The PDK used here is ASAP7 with modified .lib files: the timing, capacitance and power values were changed, while the .lef, .gds and wire RC files are unchanged. All results below are for the modified .lib, and differ from what the original PDK gives.

[src/rtl/led_pattern_engine.sv]
// N-LED pattern sequencer (bounce, rotate, fill, blink) with a prescaled step rate
// and a dimmed trail. Single clock domain; all outputs registered.
module led_pattern_engine #(
  parameter int unsigned N       = 8,
  parameter int unsigned CLK_HZ  = 1_000_000,
  parameter int unsigned STEP_HZ = 10,
  parameter int unsigned TRAIL   = 2
) (
  input  logic                     clk,
  input  logic                     rst,
  input  logic                     en,
  input  logic [1:0]               mode,
  input  logic [2:0]               speed,
  output logic [N-1:0]             led,
  output logic [$clog2(N+1)-1:0]   pos,
  output logic                     step_pulse
);

  localparam int unsigned DIV    = CLK_HZ / STEP_HZ;
  localparam int unsigned DivW   = (DIV > 1) ? $clog2(DIV) : 1;
  localparam int unsigned PosW   = $clog2(N + 1);
  localparam int unsigned TrailN = (TRAIL > 0) ? TRAIL : 1;
  localparam bit          TrailEn = (TRAIL > 0);

  localparam logic [1:0] ModeBounce = 2'b00;
  localparam logic [1:0] ModeRotate = 2'b01;
  localparam logic [1:0] ModeFill   = 2'b10;
  localparam logic [1:0] ModeBlink  = 2'b11;

  if (N < 2) begin : g_bad_n
    $error("led_pattern_engine: N must be at least 2");
  end
  if (DIV < 2) begin : g_bad_div
    $error("led_pattern_engine: CLK_HZ/STEP_HZ must be at least 2");
  end
  if (TRAIL >= N) begin : g_bad_trail
    $error("led_pattern_engine: TRAIL must be below N");
  end

  logic [DivW-1:0] div_cnt_q, div_cnt_d;
  logic [2:0]      spd_cnt_q, spd_cnt_d;
  logic [1:0]      pwm_cnt_q, pwm_cnt_d;
  logic [1:0]      cur_mode_q, cur_mode_d;
  logic [PosW-1:0] pos_q, pos_d;
  logic            dir_q, dir_d;  // 0 = counting up
  logic [PosW-1:0] trail_q [TrailN];
  logic [PosW-1:0] trail_d [TrailN];
  logic [TrailN-1:0] trail_vld_q, trail_vld_d;
  logic [N-1:0]    led_q, led_d;
  logic            step_q;

  logic base_tick;
  logic step;

  function automatic logic [N-1:0] onehot(input logic [PosW-1:0] p);
    logic [N-1:0] one;
    one = N'(1);
    return one << p;
  endfunction

  // Shifting past the top yields zero, so pos == N wraps to all-on after the subtract.
  function automatic logic [N-1:0] fill_mask(input logic [PosW-1:0] p);
    logic [N-1:0] one;
    one = N'(1);
    return (one << p) - one;
  endfunction

  assign base_tick = en && (div_cnt_q == DivW'(DIV - 1));
  // >= rather than == so that lowering speed mid-count steps on the next base tick.
  assign step      = base_tick && (spd_cnt_q >= speed);

  always_comb begin
    div_cnt_d = div_cnt_q;
    spd_cnt_d = spd_cnt_q;
    pwm_cnt_d = pwm_cnt_q;
    if (en) begin
      div_cnt_d = base_tick ? '0 : div_cnt_q + DivW'(1);
      pwm_cnt_d = pwm_cnt_q + 2'd1;
      if (base_tick) begin
        spd_cnt_d = step ? 3'd0 : spd_cnt_q + 3'd1;
      end
    end
  end

  always_comb begin
    cur_mode_d  = cur_mode_q;
    pos_d       = pos_q;
    dir_d       = dir_q;
    trail_d     = trail_q;
    trail_vld_d = trail_vld_q;
    if (step) begin
      if (mode != cur_mode_q) begin
        cur_mode_d  = mode;
        pos_d       = '0;
        dir_d       = 1'b0;
        trail_vld_d = '0;
      end else begin
        unique case (cur_mode_q)
          ModeBounce: begin
            if (!dir_q) begin
              pos_d = pos_q + PosW'(1);
              if (pos_q == PosW'(N - 2)) dir_d = 1'b1;
            end else begin
              pos_d = pos_q - PosW'(1);
              if (pos_q == PosW'(1)) dir_d = 1'b0;
            end
          end
          ModeRotate: pos_d = (pos_q == PosW'(N - 1)) ? '0 : pos_q + PosW'(1);
          ModeFill:   pos_d = (pos_q == PosW'(N)) ? '0 : pos_q + PosW'(1);
          default:    pos_d = (pos_q == '0) ? PosW'(1) : '0;
        endcase
        if (TrailEn && (cur_mode_q == ModeBounce || cur_mode_q == ModeRotate)) begin
          trail_d[0]     = pos_q;
          trail_vld_d[0] = 1'b1;
          for (int i = 1; i < TrailN; i++) begin
            trail_d[i]     = trail_q[i-1];
            trail_vld_d[i] = trail_vld_q[i-1];
          end
        end
      end
    end
  end

  // led is a pure function of the next pattern state and PWM phase, so it follows
  // the trail dimming every cycle while head/pos still change only on steps.
  always_comb begin
    led_d = '0;
    unique case (cur_mode_d)
      ModeBounce, ModeRotate: begin
        if (TrailEn && (pwm_cnt_d == 2'd0)) begin
          for (int i = 0; i < TrailN; i++) begin
            if (trail_vld_d[i]) led_d = led_d | onehot(trail_d[i]);
          end
        end
        led_d = led_d | onehot(pos_d);
      end
      ModeFill: led_d = fill_mask(pos_d);
      default:  led_d = (pos_d == '0) ? '1 : '0;
    endcase
  end

  always_ff @(posedge clk or posedge rst) begin
    if (rst) begin
      div_cnt_q   <= '0;
      spd_cnt_q   <= '0;
      pwm_cnt_q   <= '0;
      cur_mode_q  <= ModeBounce;
      pos_q       <= '0;
      dir_q       <= 1'b0;
      trail_vld_q <= '0;
      for (int i = 0; i < TrailN; i++) trail_q[i] <= '0;
      led_q       <= N'(1);
      step_q      <= 1'b0;
    end else begin
      div_cnt_q   <= div_cnt_d;
      spd_cnt_q   <= spd_cnt_d;
      pwm_cnt_q   <= pwm_cnt_d;
      cur_mode_q  <= cur_mode_d;
      pos_q       <= pos_d;
      dir_q       <= dir_d;
      trail_vld_q <= trail_vld_d;
      for (int i = 0; i < TrailN; i++) trail_q[i] <= trail_d[i];
      led_q       <= led_d;
      step_q      <= step;
    end
  end

  assign led        = led_q;
  assign pos        = pos_q;
  assign step_pulse = step_q;

endmodule

[config.mk]
export PLATFORM = asap7
export DESIGN_NAME = led_pattern_engine
export DESIGN_NICKNAME = d
export VERILOG_FILES = /design/src/rtl/led_pattern_engine.sv
export SDC_FILE = /design/constraint.sdc
export NUM_CORES = 1
export LEC_CHECK = 0
export BC_NLDM_LIB_FILES = /design/modified/asap7sc7p5t_AO_RVT_FF_nldm_211120.lib /design/modified/asap7sc7p5t_INVBUF_RVT_FF_nldm_220122.lib /design/modified/asap7sc7p5t_OA_RVT_FF_nldm_211120.lib /design/modified/asap7sc7p5t_SIMPLE_RVT_FF_nldm_211120.lib /design/modified/asap7sc7p5t_SEQ_RVT_FF_nldm_220123.lib
export BUFFER_PORTS_ARGS = -buffer_cell BUFx2_ASAP7_75t_R
export CORE_ASPECT_RATIO = 1.1
export CORE_MARGIN = 1
export CORE_UTILIZATION = 36
export CORNER = BC
export DETAILED_ROUTE_END_ITERATION = 10
export PLACE_DENSITY = 0.52
export SLEW_MARGIN = 20
export SYNTH_ARGS = -nofsm -noshare
export SYNTH_HDL_FRONTEND = slang
export SYNTH_SLANG_ARGS = --single-unit
[constraint.sdc]
# times in ps, capacitances in fF
create_clock -name clk -period 300 [get_ports clk]
set_input_delay 15 -clock clk [delete_from_list [all_inputs] [get_ports clk]]
set_output_delay 15 -clock clk [all_outputs]
set_load 1 [all_outputs]
[asap7_excerpts/config.mk]
# Excerpt of asap7/config.mk
# A value set with ?= is a default, which the design's own settings replace.
export DONT_USE_CELLS          = *x1p*_ASAP7* *xp*_ASAP7*
export DONT_USE_CELLS          += SDF* ICG*
export IO_PLACER_H             ?= M4
export IO_PLACER_V             ?= M5
export PLACE_DENSITY ?= 0.60
export MIN_ROUTING_LAYER       ?= M2
export MIN_CLK_ROUTING_LAYER   ?= M4
export MAX_ROUTING_LAYER       ?= M7
[asap7_excerpts/tech.lef]
# Excerpt of asap7/lef/asap7_tech_1x_201209.lef
LAYER M1
  TYPE ROUTING ;
  DIRECTION VERTICAL ;
  PITCH 0.036 ;
  WIDTH 0.018 ;
END M1
LAYER M2
  TYPE ROUTING ;
  DIRECTION HORIZONTAL ;
  WIDTH 0.018 ;
  PITCH 0.045 0.036 ;
END M2
LAYER M3
  TYPE ROUTING ;
  DIRECTION VERTICAL ;
  PITCH 0.036 ;
  WIDTH 0.018 ;
END M3
LAYER M4
  TYPE ROUTING ;
  DIRECTION HORIZONTAL ;
  PITCH 0.048 ;
  WIDTH 0.024 ;
END M4
LAYER M5
  TYPE ROUTING ;
  DIRECTION VERTICAL ;
  PITCH 0.048 ;
  WIDTH 0.024 ;
END M5
LAYER M6
  TYPE ROUTING ;
  DIRECTION HORIZONTAL ;
  PITCH 0.064 ;
  WIDTH 0.032 ;
END M6
LAYER M7
  TYPE ROUTING ;
  DIRECTION VERTICAL ;
  PITCH 0.064 ;
  WIDTH 0.032 ;
  TYPE ROUTING ;
  DIRECTION VERTICAL ;
END M7
# Excerpt of asap7/lef/asap7sc7p5t_28_R_1x_220121a.lef
SITE asap7sc7p5t
  CLASS CORE ;
  SIZE 0.054 BY 0.270 ;
END asap7sc7p5t
[asap7_excerpts/setRC.tcl]
# Excerpt of asap7/setRC.tcl
# kohm/um and fF/um, for estimates until the routed wires are extracted.
set_layer_rc -layer M2 -resistance 4.62311E-02 -capacitance 1.84542E-01
set_layer_rc -layer M3 -resistance 3.63251E-02 -capacitance 1.53955E-01
set_layer_rc -layer M4 -resistance 2.03083E-02 -capacitance 1.89434E-01
set_layer_rc -layer M5 -resistance 1.93005E-02 -capacitance 1.71593E-01
set_layer_rc -layer M6 -resistance 1.18619E-02 -capacitance 1.76146E-01
set_layer_rc -layer M7 -resistance 1.25311E-02 -capacitance 1.47030E-01
set_wire_rc -signal -resistance 3.23151E-02 -capacitance 1.73323E-01
set_wire_rc -clock -resistance 5.13971E-02 -capacitance 1.44549E-01
[asap7_excerpts/modified/cells.lib]
/* modified .lib (not the original values) */
/* Excerpt of the modified library that the flow read. It holds, for a selection of cell families,
   the type with the most instances after synthesis of run 1. Some cells of the worst setup path
   after layout of run 1 are included. Delay tables are given for some arcs of that path, cut to the
   rows and columns near its slews and loads. Of an arc's conditions, only those that set its delay
   on the path are kept. The other tables are samples, cut to their first index points. All files
   have the units and conditions of the first. Other cells, attributes and tables are omitted. */
/* /design/modified/asap7sc7p5t_AO_RVT_FF_nldm_211120.lib (modified) */
library (asap7sc7p5t_AO_RVT_FF_nldm_211120) {
  delay_model : table_lookup;
  capacitive_load_unit (1,ff);
  leakage_power_unit : "1pW";
  time_unit : "1ps";
  voltage_unit : "1V";
  nom_voltage : 0.77;
  lu_table_template (delay_template_7x7_x1) {
    variable_1 : input_net_transition;
    variable_2 : total_output_net_capacitance;
  }
  cell (AO32x1_ASAP7_75t_R) {
    area : 0.11664;
    leakage_power () {
      value : 48.6296;
    }
    pin (Y) {
      direction : output;
      function : "(A1 * A2 * A3) + (B1 * B2)";
      timing () {
        related_pin : "B1";
        timing_sense : positive_unate;
        timing_type : combinational;
        when : "(A1 * A2 * !A3 * B2)";
        cell_rise (delay_template_7x7_x1) {
          index_1 ("5, 10");
          index_2 ("0.72, 1.44");
          values ( \
            "8.75311, 10.1988", \
            "9.52806, 10.9707" \
          );
        }
      }
      timing () {
        related_pin : "B2";
        timing_sense : positive_unate;
        timing_type : combinational;
        when : "(A1 * A2 * !A3 * B1)";
        cell_rise (delay_template_7x7_x1) {
          index_1 ("5, 10");
          index_2 ("0.72, 1.44");
          values ( \
            "8.66206, 10.1058", \
            "9.14399, 10.5862" \
          );
        }
      }
    }
    pin (A1) {
      direction : input;
      capacitance : 0.450306;
    }
    pin (A2) {
      direction : input;
      capacitance : 0.380487;
    }
    pin (A3) {
      direction : input;
      capacitance : 0.419133;
    }
    pin (B1) {
      direction : input;
      capacitance : 0.393586;
    }
    pin (B2) {
      direction : input;
      capacitance : 0.358902;
    }
  }
}
/* /design/modified/asap7sc7p5t_INVBUF_RVT_FF_nldm_220122.lib (modified) */
library (asap7sc7p5t_INVBUF_RVT_FF_nldm_211120) {
  lu_table_template (delay_template_7x7_x1) {
    variable_1 : input_net_transition;
    variable_2 : total_output_net_capacitance;
  }
  cell (BUFx2_ASAP7_75t_R) {
    area : 0.0729;
    leakage_power () {
      value : 53.0569;
    }
    pin (Y) {
      direction : output;
      function : "A";
      timing () {
        related_pin : "A";
        timing_sense : positive_unate;
        timing_type : combinational;
        cell_rise (delay_template_7x7_x1) {
          index_1 ("5, 10, 20");
          index_2 ("1.44, 2.88, 5.76");
          values ( \
            "10.0097, 11.8137, 15.0126", \
            "11.2125, 13.0119, 16.2127", \
            "13.344, 15.1322, 18.3249" \
          );
        }
      }
    }
    pin (A) {
      direction : input;
      capacitance : 0.68091;
    }
  }
  cell (INVx1_ASAP7_75t_R) {
    area : 0.04374;
    leakage_power () {
      value : 16.3081;
    }
    pin (Y) {
      direction : output;
      function : "!A";
      timing () {
        related_pin : "A";
        timing_sense : negative_unate;
        timing_type : combinational;
        cell_rise (delay_template_7x7_x1) {
          index_1 ("5, 10");
          index_2 ("0.72, 1.44, 2.88");
          values ( \
            "4.7877, 6.60815, 10.1729", \
            "6.15016, 8.15834, 11.707" \
          );
        }
      }
    }
    pin (A) {
      direction : input;
      capacitance : 0.806785;
    }
  }
}
/* /design/modified/asap7sc7p5t_OA_RVT_FF_nldm_211120.lib (modified) */
library (asap7sc7p5t_OA_RVT_FF_nldm_211120) {
  lu_table_template (delay_template_7x7_x1) {
    variable_1 : input_net_transition;
    variable_2 : total_output_net_capacitance;
  }
  cell (OA21x2_ASAP7_75t_R) {
    area : 0.10206;
    leakage_power () {
      value : 95.8983;
    }
    pin (Y) {
      direction : output;
      function : "(A1 * B) + (A2 * B)";
      timing () {
        related_pin : "A1";
        timing_sense : positive_unate;
        timing_type : combinational;
        cell_rise (delay_template_7x7_x1) {
          index_1 ("5, 10");
          index_2 ("1.44, 2.88");
          values ( \
            "9.62586, 11.1833", \
            "10.5253, 12.0831" \
          );
        }
      }
    }
    pin (A1) {
      direction : input;
      capacitance : 0.680193;
    }
    pin (A2) {
      direction : input;
      capacitance : 0.713339;
    }
    pin (B) {
      direction : input;
      capacitance : 0.699953;
    }
  }
}
/* /design/modified/asap7sc7p5t_SIMPLE_RVT_FF_nldm_211120.lib (modified) */
library (asap7sc7p5t_SIMPLE_RVT_FF_nldm_250407) {
  lu_table_template (delay_template_7x7) {
    variable_1 : input_net_transition;
    variable_2 : total_output_net_capacitance;
  }
  power_lut_template (power_template_7x7) {
    variable_1 : input_transition_time;
    variable_2 : total_output_net_capacitance;
  }
  cell (AND3x1_ASAP7_75t_R) {
    area : 0.08748;
    cell_leakage_power : 40.6238;
    leakage_power () {
      value : 40.6238;
    }
    pin (Y) {
      direction : output;
      function : "(A * B * C)";
      timing () {
        related_pin : "A";
        timing_sense : positive_unate;
        timing_type : combinational;
        cell_rise (delay_template_7x7) {
          index_1 ("5, 10");
          index_2 ("0.72, 1.44, 2.88");
          values ( \
            "8.17754, 9.5066, 11.7761", \
            "8.82948, 10.1511, 12.4171" \
          );
        }
      }
      internal_power () {
        related_pin : "C";
        rise_power (power_template_7x7) {
          index_1 ("5, 10");
          index_2 ("0.72, 1.44");
          values ( \
            "0.445414, 0.45751", \
            "0.43228, 0.444245" \
          );
        }
      }
    }
    pin (A) {
      direction : input;
      capacitance : 0.627189;
    }
    pin (B) {
      direction : input;
      capacitance : 0.587949;
    }
    pin (C) {
      direction : input;
      capacitance : 0.6196;
    }
  }
  cell (NAND2x1_ASAP7_75t_R) {
    area : 0.08748;
    cell_leakage_power : 64.2601;
    leakage_power () {
      value : 64.2601;
    }
    pin (Y) {
      direction : output;
      function : "(!A) + (!B)";
      timing () {
        related_pin : "B";
        timing_sense : negative_unate;
        timing_type : combinational;
        cell_rise (delay_template_7x7) {
          index_1 ("10, 20");
          index_2 ("0.72, 1.44, 2.88");
          values ( \
            "6.08702, 7.73478, 10.8344", \
            "7.83604, 10.0152, 13.4665" \
          );
        }
      }
      internal_power () {
        related_pin : "B";
        rise_power (power_template_7x7) {
          index_1 ("5, 10, 20");
          index_2 ("0.72, 1.44");
          values ( \
            "0.31856, 0.348289", \
            "0.290546, 0.316339", \
            "0.280642, 0.296072" \
          );
        }
      }
    }
    pin (A) {
      direction : input;
      capacitance : 1.02503;
    }
    pin (B) {
      direction : input;
      capacitance : 1.02652;
    }
  }
  cell (NOR2x1_ASAP7_75t_R) {
    area : 0.08748;
    cell_leakage_power : 36.6983;
    leakage_power () {
      value : 36.6983;
    }
    pin (Y) {
      direction : output;
      function : "(!A * !B)";
      timing () {
        related_pin : "A";
        timing_sense : negative_unate;
        timing_type : combinational;
        cell_rise (delay_template_7x7) {
          index_1 ("5, 10");
          index_2 ("0.72, 1.44");
          values ( \
            "5.14832, 6.5817", \
            "6.07307, 7.5522" \
          );
        }
      }
    }
    pin (A) {
      direction : input;
      capacitance : 0.958707;
    }
    pin (B) {
      direction : input;
      capacitance : 0.971687;
    }
  }
  cell (OR2x2_ASAP7_75t_R) {
    area : 0.08748;
    cell_leakage_power : 88.6432;
    leakage_power () {
      value : 88.6432;
    }
    pin (Y) {
      direction : output;
      function : "(A) + (B)";
      timing () {
        related_pin : "A";
        timing_sense : positive_unate;
        timing_type : combinational;
        cell_fall (delay_template_7x7) {
          index_1 ("5, 10, 20");
          index_2 ("1.44, 2.88, 5.76");
          values ( \
            "15.4568, 17.7419, 21.5506", \
            "16.5597, 18.8429, 22.6567", \
            "18.6381, 20.9223, 24.7318" \
          );
        }
      }
    }
    pin (A) {
      direction : input;
      capacitance : 0.533931;
    }
    pin (B) {
      direction : input;
      capacitance : 0.531999;
    }
  }
  cell (TIEHIx1_ASAP7_75t_R) {
    area : 0.04374;
    cell_leakage_power : 0.622689;
    leakage_power () {
      value : 0.622689;
    }
    pin (H) {
      direction : output;
      function : "1";
    }
  }
  cell (XOR2x2_ASAP7_75t_R) {
    area : 0.16038;
    cell_leakage_power : 100.941;
    leakage_power () {
      value : 100.941;
    }
    pin (Y) {
      direction : output;
      function : "(A * !B) + (!A * B)";
      timing () {
        related_pin : "A";
        timing_sense : non_unate;
        timing_type : combinational;
        cell_rise (delay_template_7x7) {
          index_1 ("5, 10, 20");
          index_2 ("1.44, 2.88");
          values ( \
            "17.3685, 19.3123", \
            "18.4717, 20.4187", \
            "20.3905, 22.339" \
          );
        }
      }
    }
    pin (A) {
      direction : input;
      capacitance : 0.936076;
    }
    pin (B) {
      direction : input;
      capacitance : 1.01684;
    }
  }
}
/* /design/modified/asap7sc7p5t_SEQ_RVT_FF_nldm_220123.lib (modified) */
library (asap7sc7p5t_SEQ_RVT_FF_nldm_220123) {
  lu_table_template (delay_template_7x7) {
    variable_1 : input_net_transition;
    variable_2 : total_output_net_capacitance;
  }
  power_lut_template (passive_power_template_7x1) {
    variable_1 : input_transition_time;
  }
  cell (DFFASRHQNx1_ASAP7_75t_R) {
    area : 0.37908;
    leakage_power () {
      value : 106.776;
    }
    pin (QN) {
      direction : output;
      function : "IQN";
      timing () {
        related_pin : "CLK";
        timing_sense : non_unate;
        timing_type : rising_edge;
        cell_fall (delay_template_7x7) {
          index_1 ("10, 20, 40");
          index_2 ("2.88, 5.76");
          values ( \
            "26.079, 31.2794", \
            "27.5935, 32.7942", \
            "29.8278, 35.0327" \
          );
        }
      }
    }
    pin (CLK) {
      direction : input;
      capacitance : 0.533341;
      internal_power () {
        when : "(!D * !RESETN * !SETN * !QN)";
        rise_power (passive_power_template_7x1) {
          index_1 ("5, 10");
          values ( \
            "0.28098, 0.276914" \
          );
        }
      }
    }
    pin (D) {
      direction : input;
      capacitance : 0.660835;
    }
    pin (RESETN) {
      direction : input;
      capacitance : 0.851084;
    }
    pin (SETN) {
      direction : input;
      capacitance : 1.23433;
    }
    ff (IQN,IQNN) {
      clear : "!SETN";
      clocked_on : "CLK";
      next_state : "!D";
      preset : "!RESETN";
    }
  }
}
Results with the modified .lib:
; ---- Use of the excerpt's cells after synthesis of run 1
[synth_cell_usage]
columns = cell_type, count, total_area_um2
row1 = DFFASRHQNx1, 48, 18.196
row2 = INVx1, 32, 1.400
row3 = AND3x1, 26, 2.274
row4 = NAND2x1, 24, 2.100
row5 = OA21x2, 15, 1.531
row6 = BUFx2, 15, 1.094
row7 = OR2x2, 14, 1.225
row8 = AO32x1, 13, 1.516
row9 = XOR2x2, 12, 1.925
row10 = NOR2x1, 11, 0.962
row11 = TIEHIx1, 1, 0.044
row12 = other types (27), 111, 13.020
row13 = total, 322, 45.285

; ---- Slew, load and delay along the final worst setup path of run 1
; Extracted parasitics: loads include the wires, and delays are computed at the effective capacitance, not at the whole load.
[layout_path_start]
kind = flip-flop to flip-flop
launch_clock_arrival_ps = 35.3
[layout_arcs]
columns = cell_type, arc, edges, wire_delay_in_ps, in_slew_ps, output_load_fF, arc_delay_ps
row1 = DFFASRHQNx1, CLK to QN, rise to fall, 0.0, 19.1, 3.29, 28.1
row2 = OR2x2, A to Y, fall to fall, 0.2, 16.1, 1.94, 18.5
row3 = OR5x1, C to Y, fall to fall, 0.2, 8.9, 5.25, 42.2
row4 = OR5x1, D to Y, fall to fall, 0.8, 33.4, 15.54, 68.3
row5 = OR3x1, C to Y, fall to fall, 3.1, 84.9, 1.13, 28.6
row6 = NAND2x1, B to Y, fall to rise, 0.1, 11.0, 0.89, 6.6
row7 = AO32x1, B2 to Y, rise to rise, 0.1, 8.6, 0.65, 8.9
row8 = AO32x1, B1 to Y, rise to rise, 0.1, 4.9, 0.68, 8.6
row9 = OR2x2, B to Y, rise to rise, 0.1, 4.9, 0.76, 11.5
[layout_path_end]
arrival_time_ps = 261.4
required_time_ps = 327.7
path_slack_ps = 66.3

Results with the modified .lib:
==> reports/metrics.yaml, run 1 <==
status: "complete, no violations"
drv_cap: 0
cts_setup_buffers: 0
num_antenna_cells: 0
crit_path_end: "led[7]$_DFF_PP0_"
rsz0062_at_grt: "no"
ant_nets: 0
design_area_um2: 51.64
fp.dieW_um: 12.69
setup_viol_count_final: 0
dr.first_iter.drc_count: 64
peakVddDrop_mv: 4.328
r2r-end: "led[7]$_DFF_PP0_"
cts_buffer_depth: 2
slew_violations: 0
port_buffers: 20
min_period_ps: 233.7
hold_path_class: "in2reg"
drive_gt1_share_pct: 30.39
fp.dieH_um: 13.76
crit_fanout: 19
yosysWarnings: 1
p_leak_nw: 18.37
synth_top_area_share_pct: 40.18
die-area_um2: 174.7
layout_common_cells: "DFFASRHQNx1 (48), TIEHIx1 (48), INVx1 (32), AND3x1 (26), NAND2x1 (24)"
synth_area_per_cell_um2: 0.1406
totalWireLength_um: 850
gr-total-overflow: 0
cts_root_buf: "BUFx4"
fin_crit_sh_pct: 77.89
area_growth_syn_to_layout_pct: 14.04
grt_pass1_vias: 2863
grtUsagem4_pct: 1.423
htree_levels: 2
track_usage_pct: 6.061
yosysTopAreaCell: "DFFASRHQNx1"
synth_cells: 322
reg2reg_slack_ps: 66
grt_pass1_wl_mm: 1.409
grt.m3_usage_pct: 13.34
rows: 43
synth_area_leaders: "DFFASRHQNx1 (40%), AND3x1 (5.0%), NAND2x1 (4.6%), AND2x2 (4.4%), XOR2x2 (4.2%)"
cts_buffers: 5
synthArstFlopShare_pct: 100.0
hold_viol: 0
cts.sinks: 48
wl_m3_um: 467
grt_max_degree: 49
cts_tree: "built"
dr_wl_m4_um: 36
fp.coreArea_um2: 123.5
timing.slew.headroom_pct: 69.83
ys_ff_latch: 48
rr_startpoint: "div_cnt_q[9]$_DFFE_PP0P_"
vias: 3075
grt.busiest_layer: "M3"
placed_area_um2: 50.30
cp-start-kind: "flop"
worst_pin_slew_ps: 96.56
cp_data_required_time_ps: 328
drt-pass1-iter-count: 3
pin_count: 21
startpoint: "div_cnt_q[9]$_DFFE_PP0P_"
max_freq_mhz: 4279
gp_congestion: 0.5190
powerDensity_nw_per_um2: 12430
skew_ps: 2.941
cp.arrival_ps: 261
yosysUniqueCellTypes: 38
wl_per_cell_um: 1.805
synth_area_um2: 45.29
hpwl_um: 651.9
clk_pin_slew_ps: 19
routed_via_density: 6.529
start_util_pct: 36.67
drc_errors: 0
path_class: "reg2reg"
rr_worst_depth: 8
synth-main-ff-cell: "DFFASRHQNx1"
critPathCaptureType: "flop"
grt_use_m2_pct: 13.08
wl_m2_um: 329
yosysSeqAreaShare_pct: 40.18
insertion_delay_ps: 35
fin_nets: 392
tns_ps: 0
[kinds of logic after synthesis]
family / after synthesis / share of synthesized area, %
other cells: 1 / 0.09659
xor+xnor: 17 / 6.021
flops: 48 / 40.18
compound gates: 70 / 19.58
simple gates: 137 / 28.33
buf+inv: 49 / 5.795
[sequential cells by signal (all words and copies together), names as in the netlist]
name,cells
dir_q,1
cur_mode_q,2
pwm_cnt_q,2
step_pulse,1
div_cnt_q,17
spd_cnt_q,3
pos,4
led,8
trail_vld_q,2
trail_q,8
[metrics by stage]
stage          utilization (%)  std cells  setup WS, ps  power (W)  hold slack (ps)
2_1_floorplan                -        369         80.53  0.0004374            20.69
3_3_place_gp             40.73        461         72.83  0.0004604            21.79
3_5_place_dp             40.73        461         69.92  0.0004612            22.28
4_1_cts                  41.81        471         66.80  0.0006481            6.302
5_1_grt                  41.81        471         60.85  0.0006675            5.763
6_report                 41.81        471         66.33  0.0006419            7.049
[Yosys cell counts (all sizes together) (11+ instances only)]
library cell	count
AND2	23
AND3	26
AO32	13
BUF	15
DFFASRHQN	48
INV	34
NAND2	24
NOR2	11
OA21	15
OR2	14
OR3	16
XOR2	12
[where the power goes]
| group | internal, W | leakage, nW | switching, W | total (W) |
|---|---|---|---|---|
| sequential | 0.000220 | 3.18 | 0.0000535 | 0.000274 |
| combinational | 0.0000973 | 14.6 | 0.0000844 | 0.000182 |
| clock | 0.0000996 | 0.628 | 0.0000866 | 0.000186 |
| total | 0.000417 | 18.4 | 0.000225 | 0.000642 |
[area by class of cell]
cell class	count	area (um2)
timing repair buffer	23	1.691
fill	627	71.86
clock inverter	1	0.07290
inverter	34	1.531
sequential	48	18.20
clock buffer	7	1.123
multi-input combinational	224	24.42
tie	48	2.100
tap	86	2.508
[timing repair]
| item | 4_1_cts | 5_1_grt |
|---|---|---|
| resized for setup | 0 | 0 |
| hold buffers | 2 | 0 |
| hold endpoints to repair | 3 | 0 |
| setup endpoints to repair | 0 | 0 |
[layer usage]
layer	part of all wire [%]	up-vias
M1	-	1209
M6	0	0
M3	55	98
M2	39	1749
M7	0	-
M5	1.9	0
M4	4.2	19
[worst max-delay path, stage by stage, from the launching register on]
cell         delay [ps]
DFFASRHQNx1          28
OR2x2                19
OR5x1                42
OR5x1                68
OR3x1                29
NAND2x1               7
AO32x1                9
AO32x1                9
OR2x2                12
[worst min-delay path by stage]
stage | startpoint | endpoint | slack, ps | depth (start not counted)
2_1_floorplan | trail_vld_q[0]$_DFF_PP0_ | trail_vld_q[0]$_DFF_PP0_ | 21 | 1
3_3_place_gp | trail_vld_q[0]$_DFF_PP0_ | trail_vld_q[0]$_DFF_PP0_ | 22 | 1
3_5_place_dp | trail_vld_q[0]$_DFF_PP0_ | trail_vld_q[0]$_DFF_PP0_ | 22 | 1
4_1_cts | en | div_cnt_q[0]$_DFFE_PP0P_ | 6 | 3
5_1_grt | en | div_cnt_q[0]$_DFFE_PP0P_ | 6 | 3
6_report | en | div_cnt_q[0]$_DFFE_PP0P_ | 7 | 3
No activity file was read; power rests on OpenSTA's default activity.
==> run 2, diff against run 1 <==
Settings changed: PLACE_DENSITY 0.52 to 0.54.
Clock period 300 ps to 190 ps, I/O delays scaled along.
Results with the modified .lib:
==> reports/metrics.yaml, run 2 (synthesis gave the netlist of run 1 again) <==
status: "finished, violations left"  # was complete, no violations
violations: "negative setup slack"
htree_levels: 2  # unchanged
fp.dieW_um: 12.69  # unchanged
cts_root_buf: "BUFx4"  # unchanged
crit_chain: "OR4x1 -> OR3x2 -> BUFx6f -> BUFx6f -> OR3x2 -> INVx3 -> OA21x2 -> OA211x2 -> AND2x4 -> AO22x2 -> OR2x2"  # was OR2x2 -> OR5x1 -> OR5x1 -> OR3x1 -> NAND2x1 -> AO32x1 -> AO32x1 -> OR2x2
fin_nets: 442  # was 392
wl_per_cell_um: 1.628  # was 1.805 um
powerDensity_nw_per_um2: 19030  # was 12,430 nW/um2
fin_crit_sh_pct: 107.1  # was 77.89%
largest_reg_flops: 17  # unchanged
nFillCells: 659  # was 627
regArea_um2: 18.20  # unchanged
placed_area_um2: 53.76  # was 50.30 um2
area_growth_syn_to_layout_pct: 24.47  # was 14.04%
cp-start-kind: "flop"  # unchanged
cp.arrival_ps: 231  # was 261 ps
drt-pass1-iter-count: 4  # was 3
multi_input_area_um2: 24.76  # was 24.42 um2
gr-total-overflow: 0  # unchanged
setup_ws_ps: -13.52  # was 66.33 ps
routed_via_density: 6.292  # was 6.529
drc_errors: 0  # unchanged
cts_buffer_depth: 2  # unchanged
slew_violations: 0  # unchanged
reg2reg_slack_ps: -14  # was 66 ps
fp.coreArea_um2: 123.5  # unchanged
hold_viol: 0  # unchanged
hold_path_class: "in2reg"  # unchanged
wl_m2_um: 317  # was 329 um
path_class: "reg2reg"  # unchanged
grt_pass1_vias: 3003  # was 2,863
p_leak_nw: 22.16  # was 18.37 nW
worst_pin_slew_ps: 92.15  # was 96.56 ps
grt_pass1_wl_mm: 1.405  # was 1.409 mm
port_buffers: 20  # unchanged
grt_max_degree: 49  # unchanged
totalWireLength_um: 848  # was 850 um
rows: 43  # unchanged
slowest_delay_ps: 28  # was 68 ps
hpwl_um: 644.9  # was 651.9 um
timing.slew.headroom_pct: 71.20  # was 69.83%
setup_viol_count_final: 11  # was 0
critPathCaptureType: "flop"  # unchanged
cp_num_buf_inv: 3  # was 0
pin_count: 21  # unchanged
cts_tree: "built"  # unchanged
fp.dieH_um: 13.76  # unchanged
vias: 3278  # was 3,075
design_area_um2: 56.37  # was 51.64 um2
wl_m3_um: 459  # was 467 um
track_usage_pct: 6.027  # was 6.061%
insertion_delay_ps: 35  # about the same
min_period_ps: 203.5  # was 233.7 ps
num_antenna_cells: 0  # unchanged
hold_slack_ps: 0.7528  # was 7.049 ps
cts_buffers: 5  # unchanged
ant_nets: 0  # unchanged
dr.first_iter.drc_count: 80  # was 64
peakVddDrop_mv: 6.370  # was 4.328 mV
die-area_um2: 174.7  # unchanged
drv_cap: 0  # unchanged
start_util_pct: 36.67  # unchanged
layout_common_cells: "DFFASRHQNx1 (48), TIEHIx1 (48), BUFx3 (46), INVx1 (30), AND3x1 (26)"  # was DFFASRHQNx1 (48), TIEHIx1 (48), INVx1 (32), AND3x1 (26), NAND2x1 (24)
utilization_pct: 45.64  # was 41.81%
gp_congestion: 0.5504  # was 0.5190
crit_fanout: 8  # was 19
tns_ps: -122.2  # was 0 ps
top_register: "div_cnt_q"  # unchanged
skew_ps: 2.784  # was 2.941 ps
crit_slowest_cell: "OR4x1"  # was OR5x1
cp_data_required_time_ps: 218  # was 328 ps
power_w: 0.001072  # was 0.0006419 W
drive_gt1_share_pct: 40.00  # was 30.39%
dr_wl_m4_um: 51  # was 36 um
critPathTopFamily: "simple AND/OR/NAND/NOR gates"  # unchanged
rsz0062_at_grt: "yes"  # was no
clk_pin_slew_ps: 18  # was 19 ps
cts.sinks: 48  # unchanged
max_freq_mhz: 4914  # was 4279 MHz
## run 2: changes by cell type in the layout (fill, tap and decap cells not counted), sizes merged
cell  previous run  this run
INV             35        36
BUF             30        79
## run 2: report_power, final
part | internal, W | switching (W) | total [W] | leakage (nW)
Combinational | 0.000239 | 0.000197 | 0.000436 | 18.6
Sequential | 0.000348 | 0.0000464 | 0.000394 | 3.18
Clock | 0.000104 | 0.000138 | 0.000242 | 0.420
## run 2: metrics by stage
| step | instances | setup WS [ps] |
|---|---|---|
| floorplan | 369 | -25.61 |
| global route | 521 | -18.53 |
| global placement | 497 | -11.20 |
| detailed placement | 497 | -12.80 |
| CTS | 514 | -14.55 |
| finish | 521 | -13.52 |
## run 2: cell type report
class	instances	share of cell area, %
multi-input combinational	224	43.92
sequential	48	32.28
timing repair buffer	73	11.28
tap	86	4.449
tie	48	3.725
inverter	34	2.768
clock buffer	6	1.319
clock inverter	2	0.2587
## run 2: worst paths after layout
kind | start | endpoint | cells past startpoint
setup / recovery | div_cnt_q[0]$_DFFE_PP0P_ | led[3]$_DFF_PP0_ | 11
hold / removal | en | div_cnt_q[0]$_DFFE_PP0P_ | 3
setup reg to reg | div_cnt_q[0]$_DFFE_PP0P_ | led[3]$_DFF_PP0_ | 11
hold reg to reg | trail_vld_q[0]$_DFF_PP0_ | trail_vld_q[0]$_DFF_PP0_ | 1
max in group asynchronous | rst | led[0]$_DFF_PP1_ | 3
min in group asynchronous | rst | pwm_cnt_q[0]$_DFF_PP0_ | 3
## run 2: layer usage
| layer | vias up | part of all wire, % | track usage [%] |
|---|---|---|---|
| M1 | 1309 | - | - |
| M2 | 1805 | 37 | 12.99 |
| M3 | 142 | 54 | 13.19 |
| M4 | 22 | 6.0 | 1.446 |
| M5 | 0 | 2.2 | 1.459 |
| M6 | 0 | 0 | 0 |
| M7 | - | 0 | 0 |
## run 2: what timing repair did
action,4_1_cts,5_1_grt
hold buffers,2,0
hold endpoints to repair,3,0
cloned,0,0
setup buffers,7,7
resized for setup,8,1
endpoints found under the setup margin,11,12
pin swaps,18,8
## run 2: worst register-to-register path, stage by stage, from the launching register on
cell and delay [ps]:
DFFASRHQNx1 24, OR4x1 28, OR3x2 25, BUFx6f 11, BUFx6f 10, OR3x2 25, INVx3 12, OA21x2 15
OA211x2 15, AND2x4 8, AO22x2 10, OR2x2 13
